[src/rtl/isa_pkg.sv]
// ISA constants, instruction field positions and fetch FSM states shared by the fetch unit.
package isa_pkg;

    localparam logic [4:0] OPC_NOP = 5'h00;
    localparam logic [4:0] OPC_J   = 5'h16;
    localparam logic [4:0] OPC_BEQ = 5'h17;
    localparam logic [4:0] OPC_HLT = 5'h18;

    localparam int unsigned OPC_MSB  = 31;
    localparam int unsigned OPC_LSB  = 27;
    localparam int unsigned DEST_MSB = 26;
    localparam int unsigned DEST_LSB = 18;
    localparam int unsigned SRC1_MSB = 17;
    localparam int unsigned SRC1_LSB = 9;
    localparam int unsigned SRC2_MSB = 8;
    localparam int unsigned SRC2_LSB = 0;

    localparam int unsigned FLAG_Z = 2;

    typedef enum logic [1:0] {
        ST_REQ    = 2'd0,
        ST_ISSUE  = 2'd1,
        ST_HALTED = 2'd2
    } fetch_state_e;

endpackage

[src/rtl/instr_fetch_pc_next.sv]
// Combinational next-PC selection for the retiring instruction (jump, branch-if-zero, halt, sequential).
module instr_fetch_pc_next
    import isa_pkg::*;
#(
    parameter int unsigned OPCODE_SIZE = 5,
    parameter int unsigned PC_WIDTH    = 9
) (
    input  logic [PC_WIDTH-1:0]    pc_i,
    input  logic [OPCODE_SIZE-1:0] opcode_i,
    input  logic [PC_WIDTH-1:0]    target_i,
    input  logic [3:0]             flags_i,
    output logic [PC_WIDTH-1:0]    pc_next_o
);

    logic [PC_WIDTH-1:0] pc_inc;
    logic                unused_flags;

    // Sequential successor wraps naturally at the PC width.
    assign pc_inc       = pc_i + PC_WIDTH'(1);
    assign unused_flags = ^(flags_i & ~(4'b0001 << FLAG_Z));

    always_comb begin
        pc_next_o = pc_inc;
        if (opcode_i == OPCODE_SIZE'(OPC_J)) begin
            pc_next_o = target_i;
        end else if (opcode_i == OPCODE_SIZE'(OPC_BEQ)) begin
            pc_next_o = flags_i[FLAG_Z] ? target_i : pc_inc;
        end else if (opcode_i == OPCODE_SIZE'(OPC_HLT)) begin
            pc_next_o = pc_i;
        end
    end

endmodule

[src/rtl/instr_fetch.sv]
// Single-outstanding instruction fetch: request, hold for decoder handshake, redirect or halt.
// Optional retired-instruction counter enabled by macro IFETCH_RETIRE_CNT_EN.
module instr_fetch
    import isa_pkg::*;
#(
    parameter int unsigned WORD_SIZE   = 32,
    parameter int unsigned OPCODE_SIZE = 5,
    parameter int unsigned PC_WIDTH    = 9,
    parameter int unsigned RESET_PC    = 0
) (
    input  logic                 clk,
    input  logic                 rst,
    output logic                 imem_req,
    output logic [PC_WIDTH-1:0]  imem_addr,
    input  logic                 imem_ack,
    input  logic [WORD_SIZE-1:0] imem_rdata,
    output logic [WORD_SIZE-1:0] instr,
    output logic                 instr_valid,
    input  logic                 instr_ready,
    input  logic [3:0]           flags,
    output logic                 halted
`ifdef IFETCH_RETIRE_CNT_EN
    ,
    output logic [31:0]          retire_cnt
`endif
);

    fetch_state_e         state_q, state_d;
    logic [PC_WIDTH-1:0]  pc_q, pc_d;
    logic [WORD_SIZE-1:0] instr_q, instr_d;
    logic [PC_WIDTH-1:0]  pc_next;
    logic                 handshake;
    logic [OPCODE_SIZE-1:0] opcode;
    logic [PC_WIDTH-1:0]  target;

    assign opcode    = instr_q[OPC_MSB -: OPCODE_SIZE];
    assign target    = PC_WIDTH'(instr_q[DEST_MSB:DEST_LSB]);
    assign handshake = (state_q == ST_ISSUE) && instr_ready;
    assign imem_addr = pc_q;
    assign instr     = instr_q;

    instr_fetch_pc_next #(
        .OPCODE_SIZE (OPCODE_SIZE),
        .PC_WIDTH    (PC_WIDTH)
    ) u_pc_next (
        .pc_i      (pc_q),
        .opcode_i  (opcode),
        .target_i  (target),
        .flags_i   (flags),
        .pc_next_o (pc_next)
    );

    always_ff @(posedge clk or posedge rst) begin
        if (rst) begin
            state_q <= ST_REQ;
            pc_q    <= PC_WIDTH'(RESET_PC);
            instr_q <= '0;
        end else begin
            state_q <= state_d;
            pc_q    <= pc_d;
            instr_q <= instr_d;
        end
    end

    // Next state and state-decoded handshake outputs.
    always_comb begin
        state_d     = state_q;
        pc_d        = pc_q;
        instr_d     = instr_q;
        imem_req    = 1'b0;
        instr_valid = 1'b0;
        halted      = 1'b0;
        unique case (state_q)
            ST_REQ: begin
                imem_req = 1'b1;
                if (imem_ack) begin
                    instr_d = imem_rdata;
                    state_d = ST_ISSUE;
                end
            end
            ST_ISSUE: begin
                instr_valid = 1'b1;
                if (handshake) begin
                    pc_d    = pc_next;
                    state_d = (opcode == OPCODE_SIZE'(OPC_HLT)) ? ST_HALTED : ST_REQ;
                end
            end
            ST_HALTED: begin
                halted = 1'b1;
            end
            default: begin
                state_d = ST_REQ;
            end
        endcase
    end

`ifdef IFETCH_RETIRE_CNT_EN
    logic [31:0] retire_cnt_q;

    always_ff @(posedge clk or posedge rst) begin
        if (rst) begin
            retire_cnt_q <= '0;
        end else if (handshake) begin
            retire_cnt_q <= retire_cnt_q + 32'd1;
        end
    end

    assign retire_cnt = retire_cnt_q;
`endif

endmodule

[config.mk]
export PLATFORM = asap7
export DESIGN_NAME = instr_fetch
export DESIGN_NICKNAME = d
export VERILOG_FILES = /design/src/rtl/isa_pkg.sv /design/src/rtl/instr_fetch_pc_next.sv /design/src/rtl/instr_fetch.sv
export SDC_FILE = /design/constraint.sdc
export NUM_CORES = 1
export LEC_CHECK = 0
export BUFFER_PORTS_ARGS = -buffer_cell BUFx2_ASAP7_75t_R
export CORE_MARGIN = 1
export CORE_UTILIZATION = 50
export CORNER = BC
export CTS_BUF_LIST = BUFx8_ASAP7_75t_R
export DETAILED_ROUTE_END_ITERATION = 10
export GPL_TIMING_DRIVEN = 0
export HOLD_SLACK_MARGIN = 6.0
export PLACE_DENSITY = 0.77
export RECOVER_POWER = 25
export SLEW_MARGIN = 30
export SYNTH_ARGS = -nofsm -noshare
export SYNTH_HDL_FRONTEND = slang
export SYNTH_SLANG_ARGS = --single-unit
[constraint.sdc]
# times in ps, capacitances in fF
create_clock -name clk -period 438 [get_ports clk]
set_input_delay 65.7 -clock clk [delete_from_list [all_inputs] [get_ports clk]]
set_output_delay 65.7 -clock clk [all_outputs]
set_load 5 [all_outputs]
==> results.json, run 1 <==
{
  "post-cts-setup-buffers": 0,
  "min_path_type": "reg2reg",
  "holdBufCountCts": 0,
  "worstMarginPinSlew_ps": 266,
  "critPathMostFrequentCell": "BUFx2",
  "wl_m3_um": 337,
  "cp.arrival_ps": 166,
  "setup.worst_path.end_class": "primary output",
  "synth-main-ff-cell": "DFFASRHQNx1",
  "ir_drop_uv": 3000,
  "path_class": "reg2out",
  "cp.required_ps": 372,
  "fin_nets": 403,
  "cts_tree": "built",
  "hold_violations": 0,
  "critical_path.top_delay_family": "buffers and inverters",
  "dieHeight_um": 10.1,
  "dp.cells": 414,
  "holdWs_ps": 41.7,
  "slew_headroom_pct": 16.9,
  "cp_cell_sequence": "AND2x2, BUFx2, BUFx2",
  "cts_buffers": 5,
  "grt_use_total_pct": 8.93,
  "synthArstFlopShare_pct": 100,
  "setup_violations": 0,
  "rsz0062_at_grt": "no",
  "drt-pass1-iter-count": 3,
  "grt_start_max_net_pins": 44,
  "top_layer": "M5",
  "internal-power_uw": 416,
  "fillers": 395,
  "yosys.area.top_type": "DFFASRHQNx1",
  "port_buffers": 80,
  "switchingPower_uw": 280,
  "n_antenna_cell": 0,
  "dpl.hpwl_um": 566,
  "fmax_mhz": 4320,
  "yosysWarnings": 1,
  "wl_um": 718,
  "worst_slack_ps": 207,
  "die_area_um2": 103,
  "dp_slack_ps": 234,
  "post-route-min-period_ps": 231,
  "fin_skew_ps": 2.26,
  "row_count": 29,
  "via_per_inst": 6.24,
  "seq_area_frac_synth_pct": 49.2,
  "drtIter0Drc": 45,
  "cts_resized": 0,
  "period_share_pct": 52.8,
  "crit_slowest_cell": "DFFASRHQNx1",
  "synthesis.instances": 234,
  "ios": 84,
  "drc_errors": 0,
  "cts-root-buf": "BUFx8",
  "clockPowerShare_pct": 15.9,
  "synth_top_area_share_pct": 49.2,
  "postRouteAntennaNets": 0,
  "core-area_um2": 63.4,
  "m2Wirelength_um": 237,
  "area_delta_synth_final_pct": 31.6,
  "sw_frac_of_total_pct": 40.3,
  "start_util_pct": 52.2,
  "max-cap-violations": 0,
  "ys_top_cells_by_area": "DFFASRHQNx1, OA21x2, AO21x1",
  "htree_levels": 2,
  "overflow": 0,
  "synth.avg_cell_area_um2": 0.142,
  "cts.path.max_buffers": 2,
  "cpPeakStageDelay_ps": 48,
  "wl_per_cell_um": 1.71,
  "clock_latency_ps": 37,
  "clkTransAtPathRegs_ps": 13,
  "p_seq_share_pct": 35.0,
  "multi_input_area_um2": 13.6,
  "powerDensity_nw_per_um2": 16000,
  "drive_above_1_share_pct": 43.0,
  "cp_max_fo": 10,
  "power_frac_comb_pct": 49.0,
  "slew_violations": 0,
  "critPathBufInv": 2,
  "leakage_nw": 20.8,
  "netlist_area_um2": 33.1,
  "wl_m4_um": 97,
  "place.gp.congestion": 0.547,
  "setup_tns_ps": 0,
  "cp-start-kind": "flop",
  "ys_ff_latch": 43,
  "vias": 2625,
  "grt_pass1_vias": 2561,
  "die_w_um": 10.1,
  "yosysUniqueCellTypes": 28,
  "grt_pass1_wl_um": 1160,
  "status": "finished clean",
  "cts_sinks": 43,
  "fin_cells": 421,
  "register_area_um2": 16.3
}
==> cell families after synthesis <==
family / after synthesis / share of synthesized area [%]
other: 1 / 0.132
and+or+nand+nor: 42 / 12.9
AOI/OAI and AO/OA: 88 / 28.0
buffers and inverters: 60 / 9.64
DFF: 43 / 49.2
==> stage by stage <==
stage / cell area, µm² / util [%] / power [mW]
floorplan: 34.9 / - / 0.505
global placement: 42.5 / 67.0 / 0.587
detailed placement: 42.5 / 67.0 / 0.590
CTS: 43.6 / 68.7 / 0.699
global route: 43.6 / 68.7 / 0.717
finish: 43.6 / 68.7 / 0.696
==> final cells by class <==
type	instances	area share, %
flip-flops and latches	43	37.4
inverters	46	4.65
tie cells	43	4.32
repair buffers	80	13.4
multi-input cells	130	31.1
plain buffers	14	2.68
clock buffers	6	2.41
clock inverters	1	0.134
well taps	58	3.88
==> power by group through the flow <==
stage	logic (mW)	registers, mW	clock network, mW
6_report	0.342	0.244	0.111
2_1_floorplan	0.263	0.242	0
3_5_place_dp	0.342	0.247	0
4_1_cts	0.343	0.244	0.111
3_3_place_gp	0.340	0.247	0
5_1_grt	0.355	0.248	0.115
==> path summary, 6_finish.rpt <==
path | start | end | slack (ps) | cells past startpoint
worst max register to register | instr[29] | imem_addr[1] | 242 | 4
worst min-delay path | imem_addr[3] | imem_addr[3] | 42 | 1
max in group asynchronous | rst | imem_addr[0] | 303 | 2
worst max-delay path | state_q[1] | imem_req | 207 | 3
worst min register to register | imem_addr[3] | imem_addr[3] | 42 | 1
min in group asynchronous | rst | instr[14] | 97 | 2
==> worst register-to-register path, stage delays in order, from the launching register on <==
cell         delay, ps
DFFASRHQNx1         57
INVx1               24
OR5x1               52
OA211x2             39
OAI22x1             10
==> metal layers <==
metal | GRT usage [%] | vias up
M7 | 0 | -
M6 | 0 | 0
M5 | 3.63 | 0
M4 | 5.11 | 49
M3 | 16.8 | 186
M2 | 18.6 | 1379
M1 | - | 1011
==> Yosys cell counts (all sizes together) (3+ instances only) <==
| library cell | n |
|---|---|
| OA21 | 35 |
| AND5 | 3 |
| OR3 | 8 |
| OR5 | 6 |
| OR4 | 6 |
| AND2 | 4 |
| DFFASRHQN | 43 |
| NAND2 | 4 |
| AO21 | 36 |
| INV | 46 |
| BUF | 14 |
| OAI22 | 4 |
| NOR2 | 5 |
| OA211 | 6 |
| OR2 | 3 |
==> state kept, by name, indices dropped and copies added (netlist names) <==
name,count
state_q,2
instr,32
imem_addr,9
==> cell usage in the layout (no fill, tap or decap), drive strengths merged <==
| cell | instances |
|---|---|
| BUF | 100 |
| INV | 47 |
| DFFASRHQN | 43 |
| TIEHI | 43 |
| AO21 | 36 |
| OA21 | 35 |
| OR3 | 8 |
| OR4 | 6 |
| OR5 | 6 |
| OA211 | 6 |
| NOR2 | 5 |
| AND2 | 4 |
| NAND2 | 4 |
| OAI22 | 4 |
| OR2 | 3 |
| AND5 | 3 |
| AND4 | 2 |
| AO211 | 2 |
| AOI22 | 2 |
| AOI211 | 1 |
| AND3 | 1 |
| OA31 | 1 |
| AO22 | 1 |
(Power assumes the default switching activity.)
==> inputs of run 2 (changes only) <==
- ABC_AREA: default -> 1
- CORE_UTILIZATION: 50 -> 48
- clock period: 438 -> 190 ps (I/O delays scaled with it)
==> results.json, run 2 <==
{
  "dp.cells": 424,
  "cts.path.max_buffers": 2,
  "drive_above_1_share_pct": 38.2,
  "synthArstFlopShare_pct": 100,
  "slew_headroom_pct": 14.7,
  "multi_input_area_um2": 13.9,
  "grt_pass1_wl_um": 1150,
  "grt_use_total_pct": 8.17,
  "clkTransAtPathRegs_ps": 13,
  "powerDensity_nw_per_um2": 38100,
  "period_share_pct": 86.8,
  "post-route-min-period_ps": 165,
  "grt_pass1_vias": 2590,
  "cts_sinks": 43,
  "drc_errors": 0,
  "port_buffers": 80,
  "area_delta_synth_final_pct": 38.4,
  "cts_tree": "built",
  "drt-pass1-iter-count": 3,
  "fillers": 387,
  "dp_slack_ps": 29.2,
  "cts_buffers": 5,
  "row_count": 30,
  "cts_resized": 0,
  "die_area_um2": 108,
  "ys_ff_latch": 43,
  "fin_cells": 463,
  "drtIter0Drc": 29,
  "vias": 2493,
  "register_area_um2": 16.3,
  "path_class": "reg2reg",
  "cts-root-buf": "BUFx8",
  "setup_tns_ps": 0,
  "synth-main-ff-cell": "DFFASRHQNx1",
  "slew_violations": 0,
  "wl_per_cell_um": 1.47,
  "setup.worst_path.end_class": "flop",
  "seq_area_frac_synth_pct": 48.4,
  "leakage_nw": 22.0,
  "setup_violations": 0,
  "die_w_um": 10.4,
  "postRouteAntennaNets": 0,
  "worstMarginPinSlew_ps": 273,
  "yosysUniqueCellTypes": 26,
  "worst_slack_ps": 25.1,
  "n_antenna_cell": 0,
  "clock_latency_ps": 37,
  "final_cell_mix": "BUFx2, NOR2x1, DFFASRHQNx1, TIEHIx1, INVx1",
  "dieHeight_um": 10.4,
  "rsz0062_at_grt": "no",
  "p_total_mw": 1.78,
  "synth_top_area_share_pct": 48.4,
  "htree_levels": 2,
  "largest_reg_flops": 32,
  "via_per_inst": 5.38,
  "cp_max_fo": 10,
  "fin_nets": 442,
  "yosysMostFrequentCell": "NOR2x1",
  "cp.arrival_ps": 187,
  "core-area_um2": 67.4,
  "grt_start_max_net_pins": 44,
  "synthTopCellsByCount": "NOR2x1, DFFASRHQNx1, INVx1, AO21x1, OAI21x1",
  "overflow": 0,
  "yosys.area.top_type": "DFFASRHQNx1",
  "layout_commonest_cell": "BUFx2",
  "fin_skew_ps": 2.68,
  "cp-start-kind": "flop",
  "wl_m4_um": 77,
  "min_path_type": "in2reg",
  "status": "finished clean",
  "hold_violations": 0,
  "cp.required_ps": 212,
  "max-cap-violations": 0,
  "ios": 84,
  "m2Wirelength_um": 223,
  "dpl.hpwl_um": 512,
  "netlist_area_um2": 33.7,
  "ys_top_cells_by_area": "DFFASRHQNx1, NOR2x1, AO21x1",
  "yosysWarnings": 1,
  "synthesis.instances": 242,
  "wl_m3_um": 336,
  "place.gp.congestion": 0.544,
  "wl_um": 679,
  "ir_drop_uv": 7830,
  "synth.avg_cell_area_um2": 0.139,
  "fmax_mhz": 6070,
  "start_util_pct": 50.0
}
## run 2: changes by cell type in the layout (fill, tap and decap cells not counted), sizes merged, moves of 6 or more
cell / previous run / this run
BUF: 100 / 128
NAND2: 4 / 18
NOR2: 5 / 48
OA21: 35 / 2
OA211: 6 / 0
OAI21: 0 / 18
OR3: 8 / 0
OR4: 6 / 0
OR5: 6 / 0
## run 2: logic make-up after synthesis
kind of cell	count (synthesis)	synth area share (%)
compound gates	59	17.4
xor+xnor	2	0.952
buf+inv	57	10.3
flops	43	48.4
other cells	1	0.130
simple gates	80	22.8
## run 2: critical path, cell delays in order, from the launching register on
cell and delay [ps]:
DFFASRHQNx1 56, AND3x1 25, BUFx3 22, BUFx2 27, AO21x1 17
## run 2: power breakdown
part	switching, mW	internal (mW)
sequential	0.120	0.471
combinational	0.532	0.375
clock	0.113	0.168
## run 2: per-layer routing
metal  part of all wire (%)  vias to the layer above  GRT usage [%]
M1                        -                     1009              -
M2                       33                     1292           15.2
M3                       49                      146           16.8
M4                       11                       46           4.24
M5                      6.2                        0           3.83
M6                        0                        0              0
M7                        0                        -              0
## run 2: worst paths after layout
| kind | start | end | slack (ps) | cells past startpoint |
|---|---|---|---|---|
| worst min register to register | instr[1] | instr[1] | 53 | 2 |
| worst max register to register | state_q[0] | instr[23] | 25 | 4 |
| min in group asynchronous | rst | instr[14] | 56 | 2 |
| worst min-delay path | imem_rdata[14] | instr[14] | 7 | 2 |
| max in group asynchronous | rst | instr[7] | 89 | 2 |
| worst max-delay path | state_q[0] | instr[23] | 25 | 4 |
## run 2: final cells by class
cell class / instances / area share (%)
buffer: 10 / 2.50
clock buffer: 7 / 2.63
clock inverter: 1 / 0.0938
inverter: 47 / 4.94
multi-input combinational: 141 / 29.8
sequential: 43 / 34.9
tap: 60 / 3.75
tie: 43 / 4.03
timing repair buffer: 111 / 17.3
## run 2: metrics by stage
stage | hold WS [ps] | instance area, µm² | util, %
2_1_floorplan | 31.4 | 35.5 | -
3_3_place_gp | 43.2 | 43.1 | 64.0
3_5_place_dp | 43.4 | 43.1 | 64.0
4_1_cts | 6.94 | 46.7 | 69.3
5_1_grt | 6.70 | 46.6 | 69.2
6_report | 6.56 | 46.6 | 69.2
## run 2: what timing repair did
action | CTS | global route
endpoints found under the hold margin | 31 | 0
setup buffers | 0 | 0
hold buffers | 31 | 0
==> inputs of run 3 (changes only) <==
--- a/config.mk
+++ b/config.mk
@@ -9,3 +9,3 @@
 export BUFFER_PORTS_ARGS = -buffer_cell BUFx2_ASAP7_75t_R
-export CORE_MARGIN = 1
+export CORE_MARGIN = 1.2
 export CORE_UTILIZATION = 48
--- a/constraint.sdc
+++ b/constraint.sdc
@@ -4,2 +4,2 @@
 set_output_delay 28.5 -clock clk [all_outputs]
-set_load 5 [all_outputs]
+set_load 0.5 [all_outputs]
==> results.json, run 3 (synthesis gave the netlist of run 2 again) <==
{
  "status": "finished clean",
  "m2Wirelength_um": 217,
  "slew_headroom_pct": 17.3,
  "holdBufCountCts": 30,
  "post-route-min-period_ps": 167,
  "worstMarginPinSlew_ps": 265,
  "slew_violations": 0,
  "die_w_um": 10.8,
  "wl_m3_um": 348,
  "sw_frac_of_total_pct": 36.4,
  "ios": 84,
  "clkTransAtPathRegs_ps": 15,
  "layout_commonest_cell": "BUFx2",
  "cp_cell_sequence": "INVx3, NOR2x2, NAND2x2, AOI21x1, BUFx10, INVx11, NAND2x2, OA21x2",
  "htree_levels": 2,
  "critical_path.top_delay_family": "flip-flops",
  "drtIter0Drc": 80,
  "die_area_um2": 116,
  "cts-root-buf": "BUFx8",
  "cts_tree": "built",
  "area_delta_synth_final_pct": 38.2,
  "via_per_inst": 5.48,
  "fin_nets": 443,
  "setup.worst_path.end_class": "flop",
  "port_buffers": 80,
  "placed_cell_area_um2": 43.1,
  "cts.path.max_buffers": 2,
  "final_cell_mix": "BUFx2, NOR2x1, DFFASRHQNx1, TIEHIx1, INVx1",
  "clockPowerShare_pct": 16.5,
  "p_seq_share_pct": 38.1,
  "wl_m4_um": 88,
  "worst_slack_ps": 23.3,
  "cpPeakStageDelay_ps": 51,
  "wl_per_cell_um": 1.49,
  "critPathBufInv": 3,
  "path_class": "reg2reg",
  "overflow": 0,
  "hold_violations": 0,
  "grt_pass1_wl_um": 1150,
  "fin_area_um2": 46.6,
  "place.gp.congestion": 0.541,
  "clock_latency_ps": 37,
  "switchingPower_uw": 563,
  "largest_reg_flops": 32,
  "power_frac_comb_pct": 45.4,
  "core-area_um2": 67.4,
  "cts_buffers": 5,
  "start_util_pct": 50.0,
  "grt_start_max_net_pins": 44,
  "drt-pass1-iter-count": 2,
  "setup_tns_ps": 0,
  "cp.required_ps": 213,
  "row_count": 30,
  "vias": 2535,
  "dpl.hpwl_um": 523,
  "crit_slowest_cell": "DFFASRHQNx1",
  "dieHeight_um": 10.8,
  "leakage_nw": 21.9,
  "postRouteAntennaNets": 0,
  "post-cts-setup-buffers": 0,
  "min_path_type": "in2reg",
  "grt_pass1_vias": 2532,
  "fmax_mhz": 6000,
  "max-cap-violations": 0,
  "cp_max_fo": 10,
  "rsz0062_at_grt": "no",
  "fin_skew_ps": 2.97,
  "dp_slack_ps": 28.7,
  "cp-start-kind": "flop",
  "powerDensity_nw_per_um2": 33200,
  "cts_sinks": 43,
  "internal-power_uw": 984,
  "drc_errors": 0,
  "period_share_pct": 87.7,
  "critPathMostFrequentCell": "NAND2x2",
  "cts_resized": 0,
  "wl_um": 689,
  "drive_above_1_share_pct": 38.5,
  "n_antenna_cell": 0,
  "grt_use_total_pct": 7.71,
  "cp.arrival_ps": 190,
  "setup_violations": 0,
  "ir_drop_uv": 8990
}
==> run 3: cell count changes in the layout (fill, tap and decap cells not counted) <==
cell	delta
BUFx2	+1
BUFx8	-1
INVx1	-1
INVx2	+1
==> run 3: routing by layer <==
| layer | track usage (%) | part of all wire (%) | vias up |
|---|---|---|---|
| M1 | - | - | 1010 |
| M2 | 14.6 | 31 | 1336 |
| M3 | 15.9 | 51 | 144 |
| M4 | 4.54 | 13 | 45 |
| M5 | 2.72 | 4.9 | 0 |
| M6 | 0 | 0 | 0 |
| M7 | 0 | 0 | - |
==> run 3: worst min-delay path: cells and delay by family <==
family	cells	cell delay, ps
buffers and inverters	2	18
AOI/OAI and AO/OA	1	14
==> run 3: area by class of cell <==
class / count / area, µm²
clock inverters: 1 / 0.0583
repair buffers: 112 / 8.16
multi-input cells: 141 / 13.9
inverters: 47 / 2.30
plain buffers: 10 / 1.17
tie cells: 43 / 1.88
clock buffers: 6 / 1.05
fillers: 383 / 20.8
well taps: 60 / 1.75
flip-flops and latches: 43 / 16.3
==> run 3: final timing paths <==
path	start	end	slack (ps)	cells past startpoint
setup / recovery	state_q[1]	imem_addr[0]	23	8
hold / removal	instr_ready	state_q[0]	14	3
setup reg to reg	state_q[1]	imem_addr[0]	23	8
hold reg to reg	instr[22]	instr[22]	53	2
max in group asynchronous	rst	instr[24]	93	2
min in group asynchronous	rst	instr[5]	60	2
==> run 3: power groups by stage <==
stage	registers, mW	clock network [mW]	logic (mW)
3_5_place_dp	0.596	0	0.691
4_1_cts	0.590	0.257	0.708
3_3_place_gp	0.594	0	0.684
5_1_grt	0.599	0.266	0.746
6_report	0.590	0.255	0.703
2_1_floorplan	0.584	0	0.503
==> run 3: through the flow <==
step           hold slack (ps)  utilization (%)  cells  total power, mW
2_1_floorplan             31.4                -    284             1.09
6_report                  13.6             69.1    463             1.55
3_3_place_gp              43.2             64.0    424             1.28
3_5_place_dp              43.4             64.0    424             1.29
5_1_grt                   13.2             69.1    463             1.61
4_1_cts                   6.01             68.9    461             1.55
